[config.mk]
export PLATFORM = ihp-sg13g2
export DESIGN_NAME = bram_fifo_ctrl
export DESIGN_NICKNAME = d
export VERILOG_FILES = /design/src/rtl/bram_fifo_ctrl.sv
export SDC_FILE = /design/constraint.sdc
export NUM_CORES = 1
export LEC_CHECK = 0
export ABC_AREA = 1
export ABC_CLOCK_PERIOD_IN_PS = 5300
export BUFFER_PORTS_ARGS = -buffer_cell sg13g2_buf_2
export CAP_MARGIN = 20
export CORE_MARGIN = 20
export CORE_UTILIZATION = 37
export DETAILED_ROUTE_END_ITERATION = 16
export GPL_TIMING_DRIVEN = 1
export PLACE_DENSITY_LB_ADDON = 0.05
export SYNTH_ARGS = -nofsm -noshare
export SYNTH_HDL_FRONTEND = slang
export SYNTH_SLANG_ARGS = --single-unit
[constraint.sdc]
create_clock -name clk -period 5.3 [get_ports clk]
set_input_delay 1.06 -clock clk [delete_from_list [all_inputs] [get_ports clk]]
set_output_delay 1.06 -clock clk [all_outputs]
set_load 0.01 [all_outputs]
[src/rtl/bram_fifo_ctrl.sv]
// bram_fifo_ctrl: ready/valid FIFO built around an external dual-port BRAM.
// Port A writes, port B reads with one cycle of registered latency; a
// 2-entry skid buffer on the output hides that latency for 1 word/cycle.
module bram_fifo_ctrl #(
    parameter int DATA = 72,
    parameter int ADDR = 10
) (
    input  logic              clk,
    input  logic              rst_n,
    input  logic              enq_valid,
    output logic              enq_ready,
    input  logic [DATA-1:0]   enq_data,
    output logic              deq_valid,
    input  logic              deq_ready,
    output logic [DATA-1:0]   deq_data,
    output logic [ADDR+1:0]   count,
    output logic              bram_a_wr,
    output logic [ADDR-1:0]   bram_a_addr,
    output logic [DATA-1:0]   bram_a_din,
    output logic              bram_b_wr,
    output logic [ADDR-1:0]   bram_b_addr,
    output logic [DATA-1:0]   bram_b_din,
    input  logic [DATA-1:0]   bram_b_dout
);

    logic [ADDR:0]     wr_ptr;
    logic [ADDR:0]     rd_ptr;
    logic [ADDR:0]     bram_cnt;
    logic              rd_pending;
    logic [1:0]        buf_cnt;
    logic [DATA-1:0]   buf0;
    logic [DATA-1:0]   buf1;
    logic              out_of_reset;

    logic              enq_fire;
    logic              deq_fire;
    logic              rd_issue;
    logic [2:0]        occ_next;
    logic [1:0]        buf_left;

    // Words written but not yet issued for read; never exceeds 2**ADDR,
    // so its MSB alone flags the full condition.
    assign bram_cnt  = wr_ptr - rd_ptr;
    assign enq_ready = out_of_reset & ~bram_cnt[ADDR];
    assign enq_fire  = enq_valid & enq_ready;
    assign deq_valid = (buf_cnt != 2'd0);
    assign deq_fire  = deq_valid & deq_ready;
    assign deq_data  = buf0;

    // Occupancy of the skid buffer once this cycle's push/pop settle.
    assign occ_next  = {1'b0, buf_cnt} + {2'b00, rd_pending} - {2'b00, deq_fire};
    assign buf_left  = buf_cnt - {1'b0, deq_fire};
    assign rd_issue  = (bram_cnt != '0) && (occ_next <= 3'd1);

    assign count = (ADDR+2)'(bram_cnt) + (ADDR+2)'(rd_pending) + (ADDR+2)'(buf_cnt);

    assign bram_a_wr   = enq_fire;
    assign bram_a_addr = wr_ptr[ADDR-1:0];
    assign bram_a_din  = enq_data;
    assign bram_b_wr   = 1'b0;
    assign bram_b_addr = rd_ptr[ADDR-1:0];
    assign bram_b_din  = '0;

    // Pointer, read-pending and ready-enable state.
    always_ff @(posedge clk or negedge rst_n) begin
        if (!rst_n) begin
            wr_ptr       <= '0;
            rd_ptr       <= '0;
            rd_pending   <= 1'b0;
            out_of_reset <= 1'b0;
        end else begin
            out_of_reset <= 1'b1;
            if (enq_fire) wr_ptr <= wr_ptr + 1'b1;
            if (rd_issue) rd_ptr <= rd_ptr + 1'b1;
            rd_pending <= rd_issue;
        end
    end

    // Skid buffer: pop shifts entry 1 forward, then the returning BRAM word
    // lands in the first free slot (the later assignment wins on overlap).
    always_ff @(posedge clk or negedge rst_n) begin
        if (!rst_n) begin
            buf0    <= '0;
            buf1    <= '0;
            buf_cnt <= 2'd0;
        end else begin
            if (deq_fire) buf0 <= buf1;
            if (rd_pending) begin
                if (buf_left == 2'd0) buf0 <= bram_b_dout;
                else                  buf1 <= bram_b_dout;
            end
            buf_cnt <= occ_next[1:0];
        end
    end

endmodule

# Word-level counts from Yosys, hierarchy flattened
# Cells that the tools add are included.
[word_totals] register_bits=170 in_bits=148 out_inout_bits=252 word_cells=29
[classes] add_sub_neg=8 order_cmp=1 mux=3 bitwise_logic=5 n_reduce_logical=5
[op_table] op="two-way mux 72 bit" count=3
[op_table] op="adder 11 x 1 -> 11 bit, second input constant" count=2
[op_table] op="adder 11 x 1 -> 12 bit" count=1
[op_table] op="adder 12 x 2 -> 12 bit" count=1
[op_table] op="nonzero test 11 bit" count=1
[op_table] op="subtractor 11 bit" count=1
[op_table] op="adder 2 x 1 -> 3 bit" count=1
[op_table] op="AND 1 bit" count=3
[op_table] op="less-or-equal comparator 3 x 1 -> 1 bit, second input constant" count=1
[op_table] op="subtractor 3 x 1 -> 3 bit" count=1
[op_table] op="zero test 2 bit" count=1
[op_table] op="NOT 1 bit" count=2
[op_table] op="AND reduction 2 bit" count=1
[op_table] op="nonzero test 2 bit" count=1
[op_table] op="subtractor 2 x 1 -> 2 bit" count=1
[op_table] op="logical AND 1 bit" count=1

# Logic depth before layout (Yosys ltp)
# Gate-level depths: netlist of the first run.
[depth] ltp_word=6 mapped_depth=19 mapped_depth_nobuf=19

# Least setup slack after synthesis of the first run
# OpenSTA, ideal clock, no wires.
[synth_path] path_kind="flip-flop to output port" startpoint="reg wr_ptr[1]" endpoint="out count[10]" arrival_ps=1506 setup_slack_ps=2734 stages_incl_launch_ff=17 path_cell_list="dfrbpq_1 inv_4 nand2_2 nor2b_2 xor2_1 xnor2_1 inv_1 o21ai_1 nand2_2 nor2_2 nand2b_2 nor2b_2 nand2b_2 nor2b_2 nand2b_2 nor2_2 xnor2_1"
[synth_between] elab_chain_len=3
[synth_rtl] element="start: declaration" line="26" source="logic [ADDR:0] wr_ptr;"
[synth_rtl] element="start signal: assignment" line="73" source="if (enq_fire) wr_ptr <= wr_ptr + 1'b1;"
[synth_rtl] element="subtractor 11 bit" line="43" source="assign bram_cnt = wr_ptr - rd_ptr;"
[synth_rtl] element="adder 11 x 1 -> 12 bit" line="55" source="assign count = (ADDR+2)'(bram_cnt) + (ADDR+2)'(rd_pending) + (ADDR+2)'(buf_cnt);"
[synth_rtl] element="adder 12 x 2 -> 12 bit" line="55"
[synth_rtl] element="end: declaration" line="16" source="output logic [ADDR+1:0] count,"
# Every way passes these cells.

# Final worst setup path of the first run
[layout_path] startpoint="reg wr_ptr[0]" endpoint="out bram_a_wr"
[layout_between] elab_chain_len=4
[layout_rtl] element="subtractor 11 bit" line="43"
[layout_rtl] element="NOT 1 bit" line="44" source="assign enq_ready = out_of_reset & ~bram_cnt[ADDR];"
[layout_rtl] element="AND 1 bit" line="44"
[layout_rtl] element="AND 1 bit" line="45" source="assign enq_fire = enq_valid & enq_ready;"
[layout_rtl] element="end: declaration" line="17" source="output logic bram_a_wr,"
# Every way passes these cells.

==> results of run 1 <==
## per-stage QoR
stage	instance area, µm²	total power [W]	cells
final	19100	0.00610	1362
after floorplan	16900	0.00407	1241
after CTS	19100	0.00617	1362
after global routing	19100	0.00651	1362
after detailed placement	17600	0.00481	1303
after global placement	17600	0.00481	1303
## path summary, 6_finish.rpt
check / start / end / slack (ns) / depth (start not counted)
min reg2reg: buf1[28] / buf1[28] / 0.29 / 2
max reg2reg: wr_ptr[0] / rd_ptr[1] / 3.14 / 21
max: wr_ptr[0] / bram_a_wr / 2.06 / 17
max in group asynchronous: rst_n / buf1[49] / 3.19 / 6
min in group asynchronous: rst_n / deq_data[71] / 0.94 / 1
min: buf1[28] / buf1[28] / 0.29 / 2
## layout make-up
cell class	count	share of cell area, %
Sequential cell	170	43.5
Inverter	185	5.29
Timing Repair Buffer	284	12.5
Clock buffer	49	7.86
Clock inverter	10	0.284
Multi-Input combinational cell	590	27.8
Tie cell	74	2.81
## metal layers
metal,GRT usage (%),vias to the layer above,routed length (µm)
Metal1,-,3962,-
Metal2,17.5,3183,18700
Metal4,0.00699,0,152
Metal5,0,-,0
Metal3,13.4,37,17700
## report_power, final
part,switching (W),internal [W]
Sequential,0.000160,0.00255
Clock,0.000432,0.000901
Combinational,0.00124,0.000812
## tightest hold or removal path, delay by kind of cell (launching register included)
| kind | cells | cell delay [ns] |
|---|---|---|
| flip-flops | 1 | 0.16 |
| AO/OA/AOI/OAI | 1 | 0.05 |
| buffers and inverters | 1 | 0.04 |
## cell families after synthesis
| group | Yosys count | share of synthesized area, % |
|---|---|---|
| AND/OR/NAND/NOR | 323 | 16.4 |
| buffers and inverters | 407 | 16.5 |
| other | 2 | 0.0888 |
| flip-flops | 170 | 50.9 |
| AO/OA/AOI/OAI | 229 | 12.8 |
| XOR/XNOR | 38 | 3.37 |
## cell usage after synthesis
cell      instances
a21oi_1         149
a21oi_2           1
a22oi_1           4
buf_1           217
buf_2             1
buf_8             4
dfrbpq_1        170
inv_1           184
inv_4             1
nand2_1          83
nand2_2          13
nand2b_1          3
nand2b_2          3
nand3_1          28
nand4_1          11
nor2_1          100
nor2_2            4
nor2b_1           1
nor2b_2           3
nor3_1           74
o21ai_1          75
tiehi             1
tielo             1
xnor2_1          32
xor2_1            6
## registers in the layout (all words and copies together), names as in the netlist
| register | count |
|---|---|
| rd_ptr | 11 |
| out_of_reset | 1 |
| buf1 | 72 |
| deq_data | 72 |
| rd_pending | 1 |
| wr_ptr | 11 |
| buf_cnt | 2 |
==> impl_metrics.env, run 1 <==
export IMPL_status="finished, violations left"
export IMPL_violations="fanout limit"
export IMPL_cts_hold_buf=0
export IMPL_drt_vias_per_instance=5.27
export IMPL_drv_fanout=1
export IMPL_first_iter_violations=259
export IMPL_hold_viol=0
export IMPL_ant_nets=0
export IMPL_ir_drop_mv=7.06
export IMPL_route_final_wire_length_um=36600
export IMPL_antenna_found_initial=0
export IMPL_core_mm2=0.0428
export IMPL_cts_setup_buffers=0
export IMPL_critPathMaxStageDelay_ns=0.29
export IMPL_post_cts_resized=0
export IMPL_track_usage_pct=7.63
export IMPL_synth_area_leaders="dfrbpq_1 (51%), buf_1 (9.6%), a21oi_1 (8.3%)"
export IMPL_synth_top_area_cell="dfrbpq_1"
export IMPL_utilization_pct=44.7
export IMPL_dp_slack_ns=2.42
export IMPL_area_growth_pct=17.1
export IMPL_yosysUniqueCellTypes=25
export IMPL_initial_core_util_pct=38.2
export IMPL_die_h_um=250
export IMPL_maxCapViolations=0
export IMPL_nets=1502
export IMPL_ios=400
export IMPL_cts_max_level=5
export IMPL_min_period_ns=3.24
export IMPL_crit_path_start_kind="flop"
export IMPL_cts_tree="done"
export IMPL_synthesis_area_mm2=0.0164
export IMPL_period_share_pct=61.1
export IMPL_cp_slowest_cell="nand3_1"
export IMPL_crit_top_cell="nand2_2"
export IMPL_layout_common_cells="inv_1 (194), buf_2 (182), dfrbpq_1 (170)"
export IMPL_end_kind="primary output"
export IMPL_setup_slack_ns=2.06
export IMPL_grt_pass1_vias=7910
export IMPL_yosysTopAreaCellShare_pct=50.9
export IMPL_clock_latency_ns=0.38
export IMPL_power_density_mw_per_mm2=319
export IMPL_drt_first_pass_iters=4
export IMPL_hpwl_um=29500
export IMPL_crit_arrival_ns=2.18
export IMPL_die_area_mm2=0.0626
export IMPL_crit_required_ns=4.24
export IMPL_grt_pass1_wl_um=54700
export IMPL_multiInputGateArea_mm2=0.00532
export IMPL_skew_ns=0.0188
export IMPL_layout_commonest_cell="inv_1"
export IMPL_fin_tns_setup_ns=0
export IMPL_synthCells=1169
export IMPL_worst_pin_slew_ns=0.505
export IMPL_row_count=54
export IMPL_fill_cells=2691
export IMPL_cp_num_buf_inv=3
export IMPL_taps=0
export IMPL_die_w_um=250
export IMPL_clock_path_buffers=3
export IMPL_wl_per_cell_um=26.8
export IMPL_diodes=0
export IMPL_p_leak_nw=1570
export IMPL_synth_area_per_cell_um2=14.0
export IMPL_hold_worst_slack_ns=0.287
export IMPL_setup_violations_final=0
export IMPL_io_buffers=182
export IMPL_drc=0
export IMPL_min_path_type="reg -> reg"
export IMPL_ys_warn_count=1
export IMPL_rsz0062_at_grt="false"
export IMPL_grt_max_degree=17
export IMPL_cts_clk_slew_worst_paths_ns=0.03
export IMPL_slew_violations=0
export IMPL_crit_chain="inv_1 > nand2_2 > a21oi_1 > nand2_2 > nand3_1 > nand2_2 > nand2_2 > nand2_2 > nand3_1 > nand2_2 > nand3_1 > nand2_2 > nand3_1 > nand2_2 > nand3_1 > inv_1 > buf_2"
export IMPL_cp_top_family="simple AND/OR/NAND/NOR gates"
export IMPL_fmax_ghz=0.309
export IMPL_path_max_fanout=8
export IMPL_clkSinkCount=170
export IMPL_slew_headroom_pct=79.8
export IMPL_drive_above_1_share_pct=18.8
export IMPL_crit_type="reg -> out"
export IMPL_cts_buffers=49
export IMPL_seqCellArea_mm2=0.00833
export IMPL_vias=7182
export IMPL_cts_root_buf="buf_8"
export IMPL_gp_congestion=0.590
export IMPL_ys_ff_latch=170
export IMPL_grt_overflow=0
export IMPL_ys_seq_area_share_pct=50.9
(Power assumes the default switching activity.)
==> inputs of run 2 (changes only) <==
--- a/config.mk
+++ b/config.mk
@@ -6,7 +6,7 @@
 export NUM_CORES = 1
 export LEC_CHECK = 0
 export ABC_AREA = 1
-export ABC_CLOCK_PERIOD_IN_PS = 5300
+export ABC_CLOCK_PERIOD_IN_PS = 2800
 export BUFFER_PORTS_ARGS = -buffer_cell sg13g2_buf_2
 export CAP_MARGIN = 20
 export CORE_MARGIN = 20
==> constraint.sdc (replaced) <==
create_clock -name clk -period 2.8 [get_ports clk]
set_input_delay 0.56 -clock clk [delete_from_list [all_inputs] [get_ports clk]]
set_output_delay 0.56 -clock clk [all_outputs]
set_load 0.01 [all_outputs]
==> impl_metrics.env, run 2 (synthesized netlist as in run 1, its figures left out) <==
export IMPL_taps=0
export IMPL_r2r_start="wr_ptr[0]"
export IMPL_layout_common_cells="inv_1 (194), buf_2 (190), dfrbpq_1 (167)"
export IMPL_nets=1520
export IMPL_row_count=54
export IMPL_drt_vias_per_instance=5.28
export IMPL_hp_start="buf1[58]"
export IMPL_antenna_found_initial=0
export IMPL_drc=0
export IMPL_crit_arrival_ns=2.10
export IMPL_ant_nets=0
export IMPL_dp_cells=1317
export IMPL_reg2regPathDepth=21
export IMPL_p_leak_nw=1550
export IMPL_ios=400
export IMPL_setup_violations_final=0
export IMPL_maxCapViolations=0
export IMPL_cts_root_buf="buf_8"
export IMPL_clkSinkCount=170
export IMPL_utilization_pct=45.1
export IMPL_power_density_mw_per_mm2=604
export IMPL_crit_type="reg -> out"
export IMPL_crit_path_start_kind="flop"
export IMPL_grt_max_degree=17
export IMPL_diodes=0
export IMPL_drt_first_pass_iters=4
export IMPL_crit_required_ns=2.24
export IMPL_io_buffers=182
export IMPL_track_usage_pct=7.72
export IMPL_cts_max_level=5
export IMPL_area_growth_pct=18.2
export IMPL_hold_viol=0
export IMPL_fmax_ghz=0.376
export IMPL_die_area_mm2=0.0626
export IMPL_cts_tree="done"
export IMPL_slew_headroom_pct=84.1
export IMPL_min_path_cells=2
export IMPL_status="finished, violations left"
export IMPL_worst_pin_slew_ns=0.399
export IMPL_cts_hold_buf=0
export IMPL_slew_violations=0
export IMPL_cts_buffers=49
export IMPL_min_period_ns=2.66
export IMPL_die_w_um=250
export IMPL_grt_pass1_wl_um=55000
export IMPL_die_h_um=250
export IMPL_hpwl_um=29800
export IMPL_initial_core_util_pct=38.2
export IMPL_rsz0062_at_grt="true"
export IMPL_route_final_wire_length_um=37000
export IMPL_path_max_fanout=5
export IMPL_gp_congestion=0.589
export IMPL_end_kind="primary output"
export IMPL_core_mm2=0.0428
export IMPL_hold_end="buf1[58]"
export IMPL_r2r_setup_slack_ns=0.66
export IMPL_finalNonFillerCells=1380
export IMPL_ir_drop_mv=7.63
export IMPL_drv_fanout=1
export IMPL_drive_above_1_share_pct=19.5
export IMPL_clock_latency_ns=0.37
export IMPL_min_path_type="reg -> reg"
export IMPL_wl_per_cell_um=26.8
export IMPL_grt_overflow=0
export IMPL_violations="fanout limit"
export IMPL_vias=7291
export IMPL_grt_pass1_vias=8098
export IMPL_cts_clk_slew_worst_paths_ns=0.03
export IMPL_r2r_end="rd_ptr[5]"
export IMPL_first_iter_violations=245
export IMPL_layout_commonest_cell="inv_1"
export IMPL_period_share_pct=94.9
export IMPL_skew_ns=0.0114
export IMPL_clock_path_buffers=3
==> run 2: cell types whose count changed in the layout (fill, tap and decap cells not counted) <==
cell | before | now
buf_1 | 102 | 110
buf_2 | 182 | 190
dfrbpq_1 | 170 | 167
dfrbpq_2 | 0 | 3
buf_4 | 0 | 1
buf_8 | 33 | 34
==> run 2: worst max path at each step <==
stage,endpoint,start,slack [ns]
final,count[10],wr_ptr[1],0.14
after global routing,count[10],wr_ptr[1],-0.01
after CTS,count[10],wr_ptr[1],0.07
after detailed placement,count[10],wr_ptr[1],0.48
after global placement,count[10],wr_ptr[1],0.51
after floorplan,count[10],wr_ptr[1],0.73
==> run 2: timing repair <==
item                       in CTS  in global routing
gates resized for setup         0                  4
setup endpoints to repair       0                  4
setup buffers                   0                  4
==> run 2: critical path, cell delays in order (launching register included) <==
cell	delay [ns]
dfrbpq_2	0.22
inv_4	0.04
nand2_2	0.03
nor2b_2	0.12
xor2_1	0.15
xnor2_1	0.14
inv_1	0.05
o21ai_1	0.17
nand2_2	0.09
nor2_2	0.09
nand2b_2	0.07
nor2b_2	0.08
nand2b_2	0.07
nor2b_2	0.08
nand2b_2	0.08
nor2_2	0.06
xnor2_1	0.09
buf_2	0.10
==> run 2: layout make-up <==
| class | count | area [µm²] |
|---|---|---|
| Clock inverter | 10 | 54.4 |
| Multi-Input combinational cell | 590 | 5320 |
| Clock buffer | 49 | 1500 |
| Sequential cell | 170 | 8330 |
| Tie cell | 74 | 537 |
| Timing Repair Buffer | 302 | 2560 |
| Inverter | 185 | 1010 |
| Fill cell | 2703 | 23500 |
==> run 2: power by group <==
| group | total [W] | switching, W | internal [W] |
|---|---|---|---|
| Combinational | 0.00401 | 0.00240 | 0.00161 |
| Sequential | 0.00514 | 0.000301 | 0.00484 |
| Clock | 0.00253 | 0.000820 | 0.00171 |
| Total | 0.0117 | 0.00352 | 0.00816 |
==> run 2: routing by layer <==
metal	share of wire (%)	wire length [µm]	track usage, %	vias up
Metal2	51	18800	17.3	3266
Metal3	49	18000	13.9	18
Metal1	-	-	-	4007
Metal5	0	0	0	-
Metal4	0.28	102	0.00699	0
==> run 2: stage by stage <==
| step | setup slack (ns) | power (W) | hold slack, ns | TNS [ns] | instance area [µm²] |
|---|---|---|---|---|---|
| 5_1_grt | -0.0105 | 0.0125 | 0.303 | -0.0105 | 19300 |
| 3_5_place_dp | 0.479 | 0.00920 | 0.283 | 0 | 17700 |
| 4_1_cts | 0.0687 | 0.0118 | 0.290 | 0 | 19300 |
| 2_1_floorplan | 0.734 | 0.00771 | 0.269 | 0 | 16900 |
| 3_3_place_gp | 0.507 | 0.00919 | 0.280 | 0 | 17700 |
| 6_report | 0.144 | 0.0117 | 0.288 | 0 | 19300 |
==> inputs of run 3 (changes only) <==
--- a/config.mk
+++ b/config.mk
@@ -14,6 +14,8 @@
 export DETAILED_ROUTE_END_ITERATION = 16
 export GPL_TIMING_DRIVEN = 1
 export PLACE_DENSITY_LB_ADDON = 0.05
+export RECOVER_POWER = 25
+export SLEW_MARGIN = 20
 export SYNTH_ARGS = -nofsm -noshare
 export SYNTH_HDL_FRONTEND = slang
 export SYNTH_SLANG_ARGS = --single-unit
==> impl_metrics.env, run 3 (synthesized netlist as in run 1, its figures left out) <==
export IMPL_drive_above_1_share_pct=19.3
export IMPL_crit_path_start_kind="flop"
export IMPL_reg2regPathDepth=21
export IMPL_layout_common_cells="inv_1 (194), buf_2 (188), dfrbpq_1 (167)"
export IMPL_cp_top_family="simple AND/OR/NAND/NOR gates"
export IMPL_status="finished, violations left"
export IMPL_p_int_w=0.00816
export IMPL_min_path_type="reg -> reg"
export IMPL_maxCapViolations=0
export IMPL_crit_type="reg -> out"
export IMPL_rsz0062_at_grt="true"
export IMPL_die_w_um=250
export IMPL_cts_root_buf="buf_8"
export IMPL_wl_per_cell_um=26.8
export IMPL_power_frac_seq_pct=44.0
export IMPL_ir_drop_mv=7.63
export IMPL_die_h_um=250
export IMPL_r2r_start="wr_ptr[0]"
export IMPL_taps=0
export IMPL_clkSinkCount=170
export IMPL_hold_viol=0
export IMPL_route_final_wire_length_um=37000
export IMPL_grt_max_degree=17
export IMPL_io_buffers=182
export IMPL_path_max_fanout=5
export IMPL_initial_core_util_pct=38.2
export IMPL_ant_nets=0
export IMPL_clock_latency_ns=0.38
export IMPL_end_kind="primary output"
export IMPL_drv_fanout=1
export IMPL_drt_first_pass_iters=4
export IMPL_metal3WireLength_um=18000
export IMPL_cts_max_level=5
export IMPL_first_iter_violations=249
export IMPL_area_growth_pct=18.1
export IMPL_setup_violations_final=0
export IMPL_min_path_cells=2
export IMPL_p_leak_nw=1550
export IMPL_period_share_pct=94.9
export IMPL_fmax_ghz=0.376
export IMPL_cp_num_buf_inv=3
export IMPL_skew_ns=0.0119
export IMPL_drt_vias_per_instance=5.28
export IMPL_grt_overflow=0
export IMPL_total_power_w=0.0117
export IMPL_swShare_pct=30.1
export IMPL_crit_chain="inv_4 > nand2_2 > nor2b_2 > xor2_1 > xnor2_1 > inv_1 > o21ai_1 > nand2_2 > nor2_2 > nand2b_2 > nor2b_2 > nand2b_2 > nor2b_2 > nand2b_2 > nor2_2 > xnor2_1 > buf_2"
export IMPL_pwr_share_comb_pct=34.4
export IMPL_ios=400
export IMPL_antenna_found_initial=0
export IMPL_grt_pass1_wl_um=55000
export IMPL_gp_congestion=0.589
export IMPL_critPathMaxStageDelay_ns=0.22
export IMPL_netSwitchingPower_w=0.00352
export IMPL_power_density_mw_per_mm2=604
export IMPL_hpwl_um=29800
export IMPL_core_mm2=0.0428
export IMPL_cts_tree="done"
export IMPL_slew_headroom_pct=84.1
export IMPL_hold_end="buf1[58]"
export IMPL_min_period_ns=2.66
export IMPL_violations="fanout limit"
export IMPL_row_count=54
export IMPL_fill_cells=2705
export IMPL_cts_buffers=49
export IMPL_metal2_length_um=18800
export IMPL_crit_required_ns=2.24
export IMPL_crit_arrival_ns=2.10
export IMPL_drc=0
export IMPL_vias=7292
export IMPL_grt_pass1_vias=8098
export IMPL_layout_commonest_cell="inv_1"
export IMPL_die_area_mm2=0.0626
export IMPL_track_usage_pct=7.72
export IMPL_cts_clk_slew_worst_paths_ns=0.03
export IMPL_r2r_end="rd_ptr[5]"
export IMPL_clkPwrFrac_pct=21.6
export IMPL_fin_tns_setup_ns=0
export IMPL_slew_violations=0
export IMPL_hp_start="buf1[58]"
export IMPL_cts_hold_buf=0
export IMPL_worst_pin_slew_ns=0.398
export IMPL_nets=1520
export IMPL_wl_metal4_um=189
export IMPL_r2r_setup_slack_ns=0.66
export IMPL_clock_path_buffers=3
export IMPL_diodes=0
export IMPL_cp_slowest_cell="dfrbpq_2"
run 3: changes by cell type in the layout (fill, tap and decap cells not counted):
cell | before | now
buf_1 | 110 | 112
buf_2 | 190 | 188
run 3: through the flow:
stage / util, % / hold WS, ns / cells / setup slack (ns) / cell area (µm²)
final: 45.1 / 0.288 / 1380 / 0.144 / 19300
after global routing: 45.1 / 0.303 / 1380 / -0.0105 / 19300
after CTS: 45.0 / 0.290 / 1376 / 0.0687 / 19300
after detailed placement: 41.4 / 0.283 / 1317 / 0.479 / 17700
after global placement: 41.4 / 0.280 / 1317 / 0.507 / 17700
after floorplan: - / 0.269 / 1241 / 0.734 / 16900
run 3: worst max-delay path by stage:
stage / startpoint / to / slack (ns) / cells after the start
after floorplan: wr_ptr[1] / count[10] / 0.73 / 16
after global placement: wr_ptr[1] / count[10] / 0.51 / 17
after detailed placement: wr_ptr[1] / count[10] / 0.48 / 17
after CTS: wr_ptr[1] / count[10] / 0.07 / 17
after global routing: wr_ptr[1] / count[10] / -0.01 / 17
final: wr_ptr[1] / count[10] / 0.14 / 17
run 3: cell type report:
class                   count  area, µm²  share of cell area [%]
multi-input cells         590       5320                    27.5
clock buffers              49       1500                    7.79
flip-flops and latches    170       8330                    43.1
clock inverters            10       54.4                   0.282
inverters                 185       1010                    5.24
tie cells                  74        537                    2.78
repair buffers            302       2560                    13.2
run 3: worst reg2reg max path, stage delays in order, from the launching register on:
cell      delay, ns
dfrbpq_1       0.24
inv_1          0.08
nand2_2        0.05
a21oi_1        0.12
nand2_2        0.06
nand3_1        0.11
nand2_2        0.06
nand2_2        0.05
nand2_2        0.04
nand3_1        0.11
nand2_2        0.06
nand3_1        0.11
nand2_2        0.05
nand3_1        0.08
nand2_2        0.06
buf_1          0.15
nand2_2        0.14
buf_1          0.16
buf_1          0.15
nand2_1        0.05
nand2_1        0.05
nand2_1        0.03
run 3: what timing repair did:
action,in CTS,in global routing
setup buffers,0,4
gates resized for setup,0,4
setup endpoints to repair,0,4
run 3: power by group through the flow:
stage | logic [W] | clock network, W | registers, W
6_report | 0.00401 | 0.00253 | 0.00514
5_1_grt | 0.00457 | 0.00269 | 0.00522
4_1_cts | 0.00406 | 0.00257 | 0.00515
3_5_place_dp | 0.00403 | 0 | 0.00517
3_3_place_gp | 0.00404 | 0 | 0.00515
2_1_floorplan | 0.00250 | 0 | 0.00520
run 3: per-layer routing:
layer	vias to the layer above	part of all wire (%)	global-route usage, %
Metal1	4006	-	-
Metal2	3264	51	17.3
Metal3	22	49	13.9
Metal4	0	0.51	0.00699
Metal5	-	0	0
